## config.mk

```make
export PLATFORM = ihp-sg13g2
export DESIGN_NAME = jtexterm_romarb
export DESIGN_NICKNAME = d
export VERILOG_FILES = /design/src/rtl/jtexterm_romarb_pkg.sv /design/src/rtl/jtexterm_rr_pick.sv /design/src/rtl/jtexterm_romarb.sv
export SDC_FILE = /design/constraint.sdc
export NUM_CORES = 1
export LEC_CHECK = 0
export CORE_MARGIN = 20
export CORE_UTILIZATION = 45
export CTS_CLUSTER_DIAMETER = 60
export DETAILED_ROUTE_END_ITERATION = 16
export DONT_BUFFER_PORTS = 1
export PLACE_DENSITY = 0.66
export SETUP_SLACK_MARGIN = 0.05
export SLEW_MARGIN = 10
export SYNTH_ARGS = -nofsm -noshare
export SYNTH_HDL_FRONTEND = slang
export SYNTH_HIERARCHICAL = 1
export SYNTH_SLANG_ARGS = --single-unit
```

## constraint.sdc

```tcl
create_clock -name clk -period 5.7 [get_ports clk]
set_clock_uncertainty 0.1 [all_clocks]
set_input_delay 0.57 -clock clk [delete_from_list [all_inputs] [get_ports clk]]
set_output_delay 0.57 -clock clk [all_outputs]
set_load 0.02 [all_outputs]
```

## src/rtl/jtexterm_romarb_pkg.sv

```systemverilog
// Shared types and limits for the ROM request arbiter.
// Latency: n/a (definitions only).
// Backpressure: n/a.
package jtexterm_romarb_pkg;

    localparam int NMAX = 8;   // largest supported client count
    localparam int PTRW = 3;   // enough bits to index NMAX clients

    typedef enum logic [1:0] {
        IDLE = 2'd0,
        REQ  = 2'd1,
        WAIT = 2'd2
    } state_t;

endpackage

```

## src/rtl/jtexterm_rr_pick.sv

```systemverilog
// Combinational round-robin picker: first pending client at or after ptr.
// Latency: zero cycles (pure combinational).
// Backpressure: none; the caller decides when the winner is consumed.
//
// Ports:
//   pend - per-client pending request vector
//   ptr  - index of the highest-priority client this round (0..N-1)
//   win  - one-hot winner, all zero when nothing is pending
//   idx  - binary index of the winner (0 when nothing is pending)
//   any  - at least one client is pending
module jtexterm_rr_pick
    import jtexterm_romarb_pkg::*;
#(
    parameter int N = 3
) (
    input  logic [N-1:0]    pend,
    input  logic [PTRW-1:0] ptr,
    output logic [N-1:0]    win,
    output logic [PTRW-1:0] idx,
    output logic            any
);

    always_comb begin
        int           j;
        logic [N-1:0] mask;
        win  = '0;
        idx  = '0;
        any  = 1'b0;
        j    = 0;
        mask = '0;
        // Walk the clients starting at ptr, wrapping at N; first hit wins.
        for (int k = 0; k < N; k++) begin
            j = int'(ptr) + k;
            if (j >= N) begin
                j = j - N;
            end
            mask = N'(1) << j;
            if (!any && (|(pend & mask))) begin
                any = 1'b1;
                win = mask;
                idx = PTRW'(j);
            end
        end
    end

endmodule

```

## src/rtl/jtexterm_romarb.sv

```systemverilog
// N-client ROM read arbiter onto one SDRAM read port, round-robin, one request in flight.
// Latency: miss -> ok after IDLE+REQ+WAIT (3 cycles minimum); hit -> ok in the same cycle.
// Backpressure: sdram_req held with a stable address until sdram_ack; clients wait on ok.
//
// Ports:
//   clk, rst            - clock, asynchronous active-high reset
//   cs, addr            - per-client request and absolute word address (client i at [i*AW +: AW])
//   ok, data            - per-client data valid for current addr, and result word (client i at [i*DW +: DW])
//   sdram_req/addr/ack  - read request handshake towards the SDRAM controller
//   sdram_rdy/din       - one-cycle read data strobe from the SDRAM controller
//   grant               - one-hot client being served, zero when idle
//
// Build option: define JTEXTERM_ROMARB_CACHE_EN to keep each client's last word
// across cs deassertion; otherwise a client's result is dropped whenever its cs is low.
module jtexterm_romarb
    import jtexterm_romarb_pkg::*;
#(
    parameter int N  = 3,
    parameter int AW = 22,
    parameter int DW = 32
) (
    input  logic            clk,
    input  logic            rst,
    input  logic [N-1:0]    cs,
    input  logic [N*AW-1:0] addr,
    output logic [N-1:0]    ok,
    output logic [N*DW-1:0] data,
    output logic            sdram_req,
    output logic [AW-1:0]   sdram_addr,
    input  logic            sdram_ack,
    input  logic            sdram_rdy,
    input  logic [DW-1:0]   sdram_din,
    output logic [N-1:0]    grant
);

    state_t          state, state_nxt;
    logic [N-1:0]    hit;
    logic [N-1:0]    pend;
    logic [N-1:0]    win;
    logic [PTRW-1:0] win_idx;
    logic [PTRW-1:0] gnt_idx;
    logic [PTRW-1:0] ptr;
    logic            any_pend;
    logic            load;     // IDLE and a winner exists: capture request
    logic            done;     // WAIT and read data arrived: retire request

    // The client being served is excluded so it cannot win again while its
    // own transaction is still in flight.
    assign pend = cs & ~hit & ~grant;

    jtexterm_rr_pick #(
        .N (N)
    ) u_pick (
        .pend (pend),
        .ptr  (ptr),
        .win  (win),
        .idx  (win_idx),
        .any  (any_pend)
    );

    // State register
    always_ff @(posedge clk or posedge rst) begin
        if (rst) begin
            state <= IDLE;
        end else begin
            state <= state_nxt;
        end
    end

    // Next-state logic; rdy outside WAIT is simply never looked at.
    always_comb begin
        state_nxt = state;
        case (state)
            IDLE:    if (any_pend)  state_nxt = REQ;
            REQ:     if (sdram_ack) state_nxt = WAIT;
            WAIT:    if (sdram_rdy) state_nxt = IDLE;
            default:                state_nxt = IDLE;
        endcase
    end

    // Output / strobe decode
    always_comb begin
        sdram_req = 1'b0;
        load      = 1'b0;
        done      = 1'b0;
        case (state)
            IDLE:    load      = any_pend;
            REQ:     sdram_req = 1'b1;
            WAIT:    done      = sdram_rdy;
            default: ;
        endcase
    end

    // Request datapath: address, grant and round-robin pointer
    always_ff @(posedge clk or posedge rst) begin
        if (rst) begin
            sdram_addr <= '0;
            grant      <= '0;
            gnt_idx    <= '0;
            ptr        <= '0;
        end else if (load) begin
            sdram_addr <= addr[win_idx*AW +: AW];
            grant      <= win;
            gnt_idx    <= win_idx;
        end else if (done) begin
            grant <= '0;
            ptr   <= (gnt_idx == PTRW'(N - 1)) ? '0 : gnt_idx + PTRW'(1);
        end
    end

    // Per-client result registers
    for (genvar i = 0; i < N; i++) begin : g_client
        logic [AW-1:0] tag;
        logic [DW-1:0] dreg;
        logic          valid;
        logic          wr;
        logic          valid_set;
        logic          valid_clr;

        assign wr = done & grant[i];

`ifdef JTEXTERM_ROMARB_CACHE_EN
        assign valid_set = 1'b1;
        assign valid_clr = 1'b0;
`else
        // A completion for a client that already let go of cs is not kept.
        assign valid_set = cs[i];
        assign valid_clr = ~cs[i];
`endif

        always_ff @(posedge clk or posedge rst) begin
            if (rst) begin
                tag   <= '0;
                dreg  <= '0;
                valid <= 1'b0;
            end else if (wr) begin
                // Tag is the address actually fetched, not the client's
                // current one, so a moved address misses and re-arbitrates.
                tag   <= sdram_addr;
                dreg  <= sdram_din;
                valid <= valid_set;
            end else if (valid_clr) begin
                valid <= 1'b0;
            end
        end

        assign hit[i]            = cs[i] & valid & (tag == addr[i*AW +: AW]);
        assign data[i*DW +: DW]  = dreg;
    end

    assign ok = hit;

endmodule

```

# Word level (Yosys, flattened, before mapping)
# Cells that the tools add are included.
[word_totals]
reg_bits = 198
input_bits = 105
out_inout_bits = 125
wordCells = 96
[classes]
n_addsub = 6
mul = 1
n_lt_le_gt_ge = 3
eq_ne = 12
shift = 4
n_mux = 28
n_bitwise = 17
reduce_logical = 11
[op_table]
columns = ["operator", "n"]
rows = [
  ["two-way mux 32 bit", 3],
  ["<< shifter 1 x 32 -> 3 bit (first input constant)", 3],
  ["== test 22 bit", 3],
  ["variable part select 66 x 9 -> 22 bit", 1],
  ["greater-or-equal comparator 32 x 3 -> 1 bit (second input constant)", 2],
  ["subtractor 32 x 3 -> 32 bit (second input constant)", 2],
  ["two-way mux 3 bit", 9],
  ["bitwise AND 3 bit", 5],
  ["two-way mux 1 bit", 12],
  ["bitwise AND 1 bit", 9],
  ["OR reduction 3 bit", 3],
  ["multiplier 3 x 4 -> 7 bit (second input constant)", 1],
  ["two-way mux 2 bit", 3],
  ["inequality test 2 x 1 -> 1 bit (second input constant)", 3],
  ["inequality test 2 bit (second input constant)", 3],
  ["inverter 3 bit", 2],
  ["case mux 2 bit (3 select lines)", 1],
  ["adder 3 x 1 -> 4 bit (second input constant)", 1],
  ["adder 3 x 2 -> 4 bit (second input constant)", 1],
  ["subtractor 3 x 2 -> 4 bit (second input constant)", 1],
  ["adder 3 x 1 -> 3 bit (second input constant)", 1],
  ["== test 3 x 2 -> 1 bit (second input constant)", 1],
  ["greater-or-equal comparator 3 x 2 -> 1 bit (second input constant)", 1],
  ["AND reduction 3 bit", 1],
  ["8 further kinds", 10],
]

# Longest topological paths before layout
# Gate-level depths: netlist (run 1).
[depth]
ltp_word = 17
ltp_mapped = 13
ltp_nobuf = 11

# Modules after synthesis
# Netlist (run 1), hierarchy kept.
[modules_own_cells]
columns = ["module", "instances", "cells_each", "area_each_um2", "seq_area_each_um2"]
rows = [
  ["jtexterm_romarb", 1, 631, 16020.4, 9699.8],
  ["jtexterm_rr_pick", 1, 27, 243.1, 0.0],
]

# Least setup slack after synthesis (run 1)
# No wires, ideal clock.
[synth_timing]
path_kind = "input to register"
startpoint = "input port addr[12]"
endpoint = "register sdram_addr[6]"
setup_ns = 0.122
arrival_time_ns = 1.938
t_required_ns = 5.478
slack_ns = 3.539
stages = 12
n_path_buf = 2
path_cell_list = "xnor2_1 > nand4_1 > nor4_1 > a21oi_1 > o21ai_1 > nand3_1 > nor2_1 > buf_2 > buf_2 > mux2_1 > a22oi_1 > o21ai_1"
[synth_via]
elab_chain_len = 16
elab_cells_between_ends = 24
classes_between = "mul: 1; eq/ne: 1; shift: 1; mux: 7; bitwise: 7; reduce/logical: 7"
[synth_rtl]
columns = ["element", "line", "source"]
rows = [
  ["from (decl)", "jtexterm_romarb.sv:25", "input logic [N*AW-1:0] addr,"],
  ["== test 22 bit (*)", "jtexterm_romarb.sv:147", "assign hit[i] = cs[i] & valid & (tag == addr[i*AW +: AW]);"],
  ["bitwise AND 1 bit (*)", "jtexterm_romarb.sv:147", ""],
  ["inverter 3 bit (*)", "jtexterm_romarb.sv:49", "assign pend = cs & ~hit & ~grant;"],
  ["bitwise AND 3 bit (*) (2 in series)", "jtexterm_romarb.sv:49", ""],
  ["net pend[0]", "jtexterm_romarb.sv:38", "logic [N-1:0] pend;"],
  ["bitwise AND 3 bit", "jtexterm_rr_pick.sv:38", "if (!any && (|(pend & mask))) begin"],
  ["OR reduction 3 bit", "jtexterm_rr_pick.sv:38", ""],
  ["two-way mux 1 bit", "jtexterm_rr_pick.sv:38", ""],
  ["logical NOT 1 bit", "jtexterm_rr_pick.sv:38", ""],
  ["logical AND 1 bit", "jtexterm_rr_pick.sv:38", ""],
  ["two-way mux 1 bit", "jtexterm_rr_pick.sv:38", ""],
  ["logical NOT 1 bit", "jtexterm_rr_pick.sv:38", ""],
  ["logical AND 1 bit", "jtexterm_rr_pick.sv:38", ""],
  ["two-way mux 3 bit (*)", "jtexterm_rr_pick.sv:38", ""],
  ["net win_idx[0]", "jtexterm_romarb.sv:40", "logic [PTRW-1:0] win_idx;"],
  ["multiplier 3 x 4 -> 7 bit (*)", "jtexterm_romarb.sv:102", "sdram_addr <= addr[win_idx*AW +: AW];"],
  ["variable part select 66 x 9 -> 22 bit (*)", "jtexterm_romarb.sv:102", ""],
  ["to (signal assigned)", "jtexterm_romarb.sv:102", ""],
  ["to (decl)", "jtexterm_romarb.sv:29", "output logic [AW-1:0] sdram_addr,"],
]
# Mark *: on every way through the listed nets, which the timed path passes. The rest lies on a longest branch.
# A chain may end at the register's enable or synchronous reset.

# Final worst setup path (run 1)
[layout_timing]
startpoint = "register g_client[0].tag[12]"
endpoint = "register sdram_addr[2]"
[layout_via]
elab_chain_len = 16
elab_cells_between_ends = 24
classes_between = "mul: 1; eq/ne: 1; shift: 1; mux: 7; bitwise: 7; reduce/logical: 7"
[layout_rtl]
columns = ["element", "line", "source"]
rows = [
  ["from (decl)", "jtexterm_romarb.sv:113", "logic [AW-1:0] tag;"],
  ["from (signal assigned)", "jtexterm_romarb.sv:139", "tag <= sdram_addr;"],
  ["== test 22 bit (*)", "jtexterm_romarb.sv:147", ""],
  ["bitwise AND 1 bit (*)", "jtexterm_romarb.sv:147", ""],
  ["inverter 3 bit (*)", "jtexterm_romarb.sv:49", ""],
  ["bitwise AND 3 bit (*) (2 in series)", "jtexterm_romarb.sv:49", ""],
  ["net pend[0]", "jtexterm_romarb.sv:38", ""],
  ["bitwise AND 3 bit", "jtexterm_rr_pick.sv:38", ""],
  ["OR reduction 3 bit", "jtexterm_rr_pick.sv:38", ""],
  ["two-way mux 1 bit", "jtexterm_rr_pick.sv:38", ""],
  ["logical NOT 1 bit", "jtexterm_rr_pick.sv:38", ""],
  ["logical AND 1 bit", "jtexterm_rr_pick.sv:38", ""],
  ["two-way mux 1 bit", "jtexterm_rr_pick.sv:38", ""],
  ["logical NOT 1 bit", "jtexterm_rr_pick.sv:38", ""],
  ["logical AND 1 bit", "jtexterm_rr_pick.sv:38", ""],
  ["two-way mux 3 bit (*)", "jtexterm_rr_pick.sv:38", ""],
  ["net win_idx[0]", "jtexterm_romarb.sv:40", ""],
  ["multiplier 3 x 4 -> 7 bit (*)", "jtexterm_romarb.sv:102", ""],
  ["variable part select 66 x 9 -> 22 bit (*)", "jtexterm_romarb.sv:102", ""],
]
# Marks and branches as above.

==> impl_metrics.toml, run 1 <==
[status]
outcome = "finished with violations"
violations = "max-fanout violations"

[critical_path]
endpoint_kind = "flop"
endpoint = "sdram_addr[2]"
critPathKind = "flop to flop"
rr_worst_depth = 13
cp_slowest_stage_delay_ns = 0.40
startpoint = "g_client[0].tag[12]"
path_cells = "xnor2_1 -> nand4_1 -> nor4_1 -> a21oi_1 -> o21ai_1 -> nand3_1 -> nor2_1 -> buf_1 -> buf_1 -> buf_1 -> mux2_1 -> a22oi_1 -> o21ai_1"
r2r_slack_ns = 2.66
crit_required_ns = 5.84
cpMaxStageDelayCell = "nor2_1"
worstPathArrival_ns = 3.19
critPathMaxFanout = 8
cp_common_cell = "buf_1"
r2r_end = "sdram_addr[2]"
cp-start-kind = "flop"
r2r_start = "g_client[0].tag[12]"

[placed_design]
hpwl_um = 28200
portBuffers = 0
gp_congestion = 0.581
dp_cells = 696

[route]
viasPerCell = 7.25
route.detailed.drc = 0
wl_um = 35100
vias = 5444
ant_nets = 0
wl_per_cell_um = 46.8
firstDrtPassIters = 4
dr.first_iter.drc_count = 223

[power_and_ir_drop]
p_per_area_mw_per_mm2 = 288
p_comb_frac = 0.143
switching_share = 0.242
power_leakage_nw = 1220
peakVddDrop_uv = 2720
seqPwrFrac = 0.609
p_int_mw = 3.86
power_switching_mw = 1.23
clkPwrFrac = 0.248

[timing]
min_period_over_period = 0.534
tightest_slew_ns = 0.500
whs_ns = 0.187
hold_viol_final = 0
rsz0062_at_grt = "no"
setup_viol = 0
drv_fanout = 1
fin_crit_ns = 3.04
max_slew_margin = 0.801
slew_violations = 0
fmax_mhz = 328
tns_ns = 0

[global_routing]
gr-total-overflow = 0
grt_max_degree = 17
grt_pass1_wl_um = 50100
grt_pass1_vias = 5806
antenna_found_initial = 0
gr-usage-all-layers = 0.0873

[run]
max_cap_viol_count = 0

[synthesis]
ys_warn_count = 4
synthesis.area_mm2 = 0.0163
avgSynthCellArea_um2 = 24.7
synth_ff_type = "dfrbpq_1"
ys_seq_elements = 198
synth_common_cells = "198 x dfrbpq_1, 186 x mux2_1, 58 x xnor2_1"
yosysTopAreaCell = "dfrbpq_1"
ys_types = 29
yosys-top-cells-area = "dfrbpq_1 60%, mux2_1 21%, xnor2_1 5.2%"
yosysMostFrequentCell = "dfrbpq_1"
synth_seq_area_share = 0.596
postSynthCellCount = 658
syn_nets = 763
synth_top_area_frac = 0.596

[layout]
fin_cells = 751
n_antenna_cell = 0
final_nets = 852
area_growth_pct = 8.58
fillers = 1843
drive_above_1_share = 0.0706

[clocking]
cts_root_buf = "buf_8"
htree_num_levels = 5
clk_pin_slew_worst_paths_ns = 0.03
cts_hold_buffers = 0
postCtsSetupBuffers = 0
cts_buffers = 49
clk_path_buf_depth = 3
cts_sinks = 198
clk_latency_ns = 0.38
cts_tree = "built"
cts_resized = 0

[worst_hold_path]
hp-start = "cs[2]"
hp-class = "input pin to flop"

[floorplan]
rows = 49
die_width_um = 230
io_pins = 230
fp.dieArea_mm2 = 0.0530
initial_core_util = 0.463
die_h_um = 230
core_area_mm2 = 0.0351
tapCellCount = 0
registers in the layout, indices dropped and copies added (netlist names):
signal and cells:
ptr 3, sdram_addr 22, g_client.valid 3, g_client.tag 66, grant 3, state 2, g_client.dreg 96, gnt_idx 3
cell families after synthesis:
| kind of cell | Yosys count | share of synthesized area |
|---|---|---|
| DFF | 198 | 0.596 |
| AOI/OAI and AO/OA | 67 | 0.0409 |
| buffers and inverters | 51 | 0.0467 |
| other | 1 | 0.000446 |
| muxes | 186 | 0.208 |
| xor gates and xnor gates | 67 | 0.0598 |
| and+or+nand+nor | 88 | 0.0482 |
worst min-delay path by stage:
stage / end / slack (ns) / depth (start not counted)
4_1_cts: g_client[2].valid / 0.17 / 2
2_1_floorplan: gnt_idx[1] / 0.19 / 2
3_5_place_dp: g_client[2].valid / 0.22 / 2
6_report: g_client[2].valid / 0.19 / 2
3_3_place_gp: gnt_idx[1] / 0.20 / 2
5_1_grt: state[1] / 0.15 / 1
placed cells by master, fill, tap and decap left out:
cell,instances
nand3_1,6
buf_16,16
nand3b_1,2
a22oi_1,23
nand2_1,33
nor2b_2,3
buf_8,33
a21o_1,3
nand4_1,14
a221oi_1,1
o21ai_1,33
and2_1,5
inv_1,21
mux2_1,186
tielo,1
xor2_1,9
or2_1,2
buf_1,74
xnor2_1,58
nor2_2,1
nor2_1,6
nand2b_1,6
nor4_1,6
nor3_1,2
dfrbpq_1,198
nor2b_1,2
a21oi_1,7
critical path: cells and delay by family, from the launching register on:
family	cells	cell delay [ns]
compound gates	4	0.50
mux	1	0.21
flops	1	0.21
xor+xnor	1	0.10
simple gates	4	0.96
buf+inv	3	0.83
stage by stage:
step	util	area (um2)	power, mW	setup WS (ns)
6_report	0.503	17700	5.09	2.66
5_1_grt	0.503	17700	5.28	2.45
4_1_cts	0.503	17700	5.12	2.70
3_5_place_dp	0.459	16100	3.85	2.37
3_3_place_gp	0.459	16100	3.82	2.52
2_1_floorplan	-	16300	3.63	1.46
layout make-up:
cell class / instances / area (um2) / share of cell area
multi-input cells: 408 / 5800 / 0.328
tie cells: 1 / 7.26 / 0.000411
clock buffers: 49 / 1500 / 0.0852
repair buffers: 74 / 537 / 0.0304
flip-flops and latches: 198 / 9700 / 0.549
clock inverters: 6 / 32.7 / 0.00185
inverters: 15 / 81.6 / 0.00462
power groups by stage:
| stage | combinational (mW) | sequential (mW) | clock (mW) |
|---|---|---|---|
| 2_1_floorplan | 0.607 | 3.03 | 0 |
| 4_1_cts | 0.728 | 3.12 | 1.27 |
| 3_5_place_dp | 0.724 | 3.13 | 0 |
| 6_report | 0.728 | 3.10 | 1.26 |
| 3_3_place_gp | 0.699 | 3.12 | 0 |
| 5_1_grt | 0.797 | 3.16 | 1.33 |
per-layer routing:
metal	track usage	part of all wire	wire, um
Metal2	0.208	0.51	17800
Metal3	0.147	0.47	16600
Metal4	0.000916	0.022	786
Metal5	0	0.000057	2
Power figures use the tool's default switching activity.
==> run 2, diff against run 1 <==
==> constraint.sdc (replaced) <==
create_clock -name clk -period 2.9 [get_ports clk]
set_clock_uncertainty 0.1 [all_clocks]
set_input_delay 0.29 -clock clk [delete_from_list [all_inputs] [get_ports clk]]
set_output_delay 0.29 -clock clk [all_outputs]
set_load 0.02 [all_outputs]
==> run 2 against run 1 <==
The flow still finishes with violations (max-fanout violations). Power is 98% higher. Sequential power increased by 96%. Routed wire length rose by 3.1%. Non-clock buffer count grew 61. Final cell count rose by 8.7%. Register-to-register slack got worse by 2.3 ns. Core utilization is 3.0 points higher. Worst hold slack lost 0.13 ns.
==> impl_metrics.toml, run 2 (same netlist as run 1, synthesis figures left out) <==
[layout]
top_regs = "g_client.dreg (96), g_client.tag (66), sdram_addr (22)"
largest_reg_flops = 96
drive_above_1_share = 0.0825
fillers = 1780
final_cell_mix = "198 x dfrbpq_1, 186 x mux2_1, 62 x buf_1, 60 x dlygate4sd3_1, 58 x xnor2_1"
final_nets = 913
top_register = "g_client.dreg"
area_growth_pct = 15.0
regArea_mm2 = 0.00970
multi_input_area_mm2 = 0.00580
final_common_cell = "dfrbpq_1"
utilization = 0.533

[timing]
fmax_mhz = 390
fin_crit_ns = 2.56
worst_slack_ns = 0.336
hold_viol_final = 0
tns_ns = 0
rsz0062_at_grt = "no"
drv_fanout = 1
tightest_slew_ns = 0.386
min_period_over_period = 0.884
max_slew_margin = 0.846
setup_viol = 0
slew_violations = 0

[route]
vias = 5690
ant_nets = 0
firstDrtPassIters = 4
viasPerCell = 6.97
dr.first_iter.drc_count = 327
wl_per_cell_um = 44.4
wl_um = 36200
route.detailed.drc = 0

[critical_path]
critPathKind = "flop to flop"
endpoint_kind = "flop"
cp-start-kind = "flop"
critPathMaxFanout = 8
worstPathArrival_ns = 2.72
crit_required_ns = 3.05

[clocking]
cts_tree = "built"
clk_latency_ns = 0.37
cts_root_buf = "buf_8"
cts_buffers = 49
clk_pin_slew_worst_paths_ns = 0.03
cts_sinks = 198
cts_resized = 0
clk_path_buf_depth = 3
htree_num_levels = 5

[global_routing]
antenna_found_initial = 0
grt_pass1_vias = 6084
gr-total-overflow = 0
gr-usage-all-layers = 0.0899
grt_max_degree = 17
grt_pass1_wl_um = 51900

[floorplan]
io_pins = 230
core_area_mm2 = 0.0351
initial_core_util = 0.463
die_width_um = 230
tapCellCount = 0
rows = 49
fp.dieArea_mm2 = 0.0530
die_h_um = 230

[placed_design]
hpwl_um = 28300
portBuffers = 0
dp_slack_ns = 0.324
gp_congestion = 0.579

[worst_hold_path]
hp-class = "input pin to asynchronous set/reset pin"

[power_and_ir_drop]
peakVddDrop_uv = 5600
power_leakage_nw = 1180
p_per_area_mw_per_mm2 = 537

[status]
violations = "max-fanout violations"
outcome = "finished with violations"

[run]
max_cap_viol_count = 0
==> run 2: cell types whose count changed in the layout (fill, tap and decap cells not counted) <==
cell	change
antennanp	+4
buf_1	-12
buf_2	+11
buf_4	+2
dlygate4sd3_1	+60
inv_1	-1
inv_2	+1
==> run 2: power breakdown <==
part           total, mW  switching (mW)  internal (mW)
registers           6.08           0.957           5.13
logic               1.50           0.656          0.842
clock network       2.47           0.823           1.64
total               10.0            2.44           7.61
==> run 2: critical path, stage by stage (launching register included) <==
cell and delay (ns):
dfrbpq_1 0.19, xnor2_1 0.12, nand4_1 0.19, nor4_1 0.39, a21oi_1 0.21, o21ai_1 0.12, nand3_1 0.11, nor2_1 0.30
buf_1 0.32, mux2_1 0.23, a22oi_1 0.11, o21ai_1 0.07
==> run 2: final cells by class <==
cell class                 count  share of cell area
antenna                        4             0.00116
timing repair buffer         135              0.0833
tie                            1            0.000388
clock buffer                  49              0.0804
multi-input combinational    408               0.310
sequential                   198               0.519
clock inverter                 6             0.00175
inverter                      15             0.00446
==> run 2: through the flow <==
step	hold slack, ns	cell area (um2)	cells	power, mW
floorplan	0.188	16300	658	7.11
global placement	0.211	16200	697	7.49
detailed placement	0.214	16200	697	7.56
CTS	0.0557	18700	812	10.1
global route	0.0478	18700	812	10.4
finish	0.0559	18700	816	10.0
==> run 2: repair_timing <==
| item | CTS | global route |
|---|---|---|
| hold buffers | 60 | 0 |
| setup buffers | 0 | 0 |
| endpoints found under the hold margin | 123 | 0 |
==> run 2: worst paths after layout <==
path	start	to	slack, ns	depth (start not counted)
worst max-delay path	g_client[0].tag[13]	sdram_addr[15]	0.34	11
worst min-delay path	rst	g_client[2].dreg[11]	0.06	1
worst max register to register	g_client[0].tag[13]	sdram_addr[15]	0.34	11
worst min register to register	gnt_idx[1]	gnt_idx[1]	0.22	2
max in group asynchronous	rst	g_client[0].tag[15]	1.71	5
min in group clk	addr[39]	sdram_addr[17]	0.08	3
==> run 2: metal layers <==
layer,up-vias,wire (um),track usage
Metal3,126,16600,0.147
Metal1,2786,-,-
Metal4,0,919,0.00258
Metal2,2778,18700,0.217
Metal5,-,0,0
==> run 3, diff against run 2 <==
--- a/config.mk
+++ b/config.mk
@@ -5,12 +5,11 @@
 export SDC_FILE = /design/constraint.sdc
 export NUM_CORES = 1
 export LEC_CHECK = 0
-export CORE_MARGIN = 20
+export CORE_MARGIN = 24
 export CORE_UTILIZATION = 45
 export CTS_CLUSTER_DIAMETER = 60
 export DETAILED_ROUTE_END_ITERATION = 16
 export DONT_BUFFER_PORTS = 1
-export PLACE_DENSITY = 0.66
 export SETUP_SLACK_MARGIN = 0.05
 export SLEW_MARGIN = 10
 export SYNTH_ARGS = -nofsm -noshare
==> constraint.sdc (replaced) <==
create_clock -name clk -period 2.45 [get_ports clk]
set_clock_uncertainty 0.1 [all_clocks]
set_input_delay 0.245 -clock clk [delete_from_list [all_inputs] [get_ports clk]]
set_output_delay 0.245 -clock clk [all_outputs]
set_load 0.02 [all_outputs]
==> run 3 against run 2 <==
The run still ends with max-fanout violations unresolved. Fmax grew 15%. Global-route usage shrank 0.27 points. Sequential share of layout area shrank 0.38 points. Count of clock-buffer cells in the layout is the same. Core utilization grew 0.26 points. Flip-flop and latch count is the same. Critical path type unchanged.
==> impl_metrics.toml, run 3 (same netlist as run 1, synthesis figures left out) <==
[run]
max_cap_viol_count = 0

[floorplan]
core_area_mm2 = 0.0352
die_h_um = 238
io_pins = 230
die_width_um = 238
rows = 49
tapCellCount = 0
initial_core_util = 0.462
fp.dieArea_mm2 = 0.0567

[power_and_ir_drop]
power_switching_mw = 2.91
p_per_area_mw_per_mm2 = 635
peakVddDrop_uv = 7550
clkPwrFrac = 0.244
p_int_mw = 9.06
power_leakage_nw = 1170
p_total_mw = 12.0
p_comb_frac = 0.152
switching_share = 0.243
seqPwrFrac = 0.605

[placed_design]
portBuffers = 0
gp_congestion = 0.563
hpwl_um = 29600

[timing]
fin_crit_ns = 2.22
tns_ns = 0
rsz0062_at_grt = "no"
max_slew_margin = 0.847
drv_fanout = 1
tightest_slew_ns = 0.384
min_period_over_period = 0.907
setup_viol = 0
hold_viol_final = 0
fmax_mhz = 450
slew_violations = 0

[route]
route.detailed.drc = 0
wl_metal3_um = 17600
wl_metal4_um = 1170
dr.first_iter.drc_count = 372
viasPerCell = 6.91
vias = 5698
wl_metal2_um = 19100
wl_per_cell_um = 45.8
firstDrtPassIters = 4
wl_um = 37800
ant_nets = 0

[critical_path]
path_cells = "xnor2_1 -> nand4_1 -> nor4_2 -> a21oi_1 -> nor2_1 -> o21ai_1 -> a21oi_1 -> inv_1 -> nor2_1 -> buf_2 -> a22oi_1 -> o21ai_1"
cp_slowest_stage_delay_ns = 0.22
worstPathArrival_ns = 2.36
endpoint_kind = "flop"
cp-start-kind = "flop"
cpMaxStageDelayCell = "nand4_1"
critPathMaxFanout = 8
crit_required_ns = 2.59
critPathKind = "flop to flop"

[global_routing]
antenna_found_initial = 0
gr-usage-all-layers = 0.0871
grt_pass1_wl_um = 54300
grt_max_degree = 17
gr-total-overflow = 0
grt_pass1_vias = 6202

[status]
violations = "max-fanout violations"
outcome = "finished with violations"

[layout]
drive_above_1_share = 0.0902
largest_reg_flops = 96
final_nets = 921
top_regs = "g_client.dreg (96), g_client.tag (66), sdram_addr (22)"
final_common_cell = "dfrbpq_1"
final_cell_mix = "198 x dfrbpq_1, 186 x mux2_1, 66 x buf_1, 61 x dlygate4sd3_1, 58 x xnor2_1"
area_growth_pct = 15.9
fillers = 1787
top_register = "g_client.dreg"

[clocking]
cts_tree = "built"
cts_sinks = 198
cts_buffers = 49
clk_pin_slew_worst_paths_ns = 0.03
htree_num_levels = 5
cts_root_buf = "buf_8"
postCtsSetupBuffers = 0
clk_latency_ns = 0.37
clk_path_buf_depth = 3

[worst_hold_path]
hp-class = "input pin to flop"
-- run 3: cell count changes in the layout (fill, tap and decap cells not counted), sizes merged --
cell,delta
antennanp,+1
buf,+7
dlygate4sd3,+1
-- run 3: worst paths after layout --
kind	startpoint	end	slack [ns]	depth (start not counted)
setup / recovery	g_client[0].tag[17]	sdram_addr[13]	0.23	12
max in group asynchronous	rst	g_client[2].tag[15]	1.12	6
setup reg to reg	g_client[0].tag[17]	sdram_addr[13]	0.23	12
min in group asynchronous	rst	g_client[1].dreg[31]	0.36	2
hold reg to reg	gnt_idx[1]	gnt_idx[1]	0.21	2
hold / removal	addr[29]	sdram_addr[7]	0.04	3
-- run 3: through the flow --
stage | setup WS [ns] | hold WS (ns) | cell area, um2 | std cells | utilization
floorplan | 0.192 | 0.188 | 16300 | 658 | -
global placement | 0.158 | 0.202 | 16200 | 704 | 0.461
detailed placement | 0.0876 | 0.206 | 16200 | 704 | 0.461
CTS | 0.117 | 0.00639 | 18800 | 820 | 0.533
global route | 0.0610 | 0.00323 | 18800 | 820 | 0.534
finish | 0.227 | 0.0356 | 18800 | 825 | 0.535
-- run 3: power by group through the flow --
stage	combinational (mW)	clock [mW]	sequential [mW]
after floorplan	1.41	0	7.01
after global placement	1.67	0	7.27
after detailed placement	1.73	0	7.30
after CTS	1.81	2.94	7.27
after global routing	1.98	3.08	7.37
final	1.82	2.92	7.24
-- run 3: layout make-up --
cell class | count | area (um2) | area share
Multi-Input combinational cell | 408 | 5840 | 0.310
Inverter | 15 | 83.5 | 0.00443
Clock buffer | 49 | 1500 | 0.0798
Timing Repair Buffer | 143 | 1650 | 0.0878
Sequential cell | 198 | 9700 | 0.515
Tie cell | 1 | 7.26 | 0.000385
Antenna cell | 5 | 27.2 | 0.00144
Clock inverter | 6 | 32.7 | 0.00173
-- run 3: what timing repair did --
action                     4_1_cts  5_1_grt
hold buffers                    61        0
setup endpoints to repair        0       24
gates resized for setup          0        4
hold endpoints to repair       124        0
-- run 3: layer usage --
metal / share of wire / global-route usage
Metal2: 0.50 / 0.206
Metal3: 0.46 / 0.144
Metal4: 0.031 / 0.00507
Metal5: 0 / 0
-- run 3: worst max-delay path, delay by kind of cell (launching register included) --
kind | cells | cell delay, ns
simple gates | 4 | 0.73
compound gates | 5 | 0.58
buf+inv | 2 | 0.32
flops | 1 | 0.18
xor+xnor | 1 | 0.18
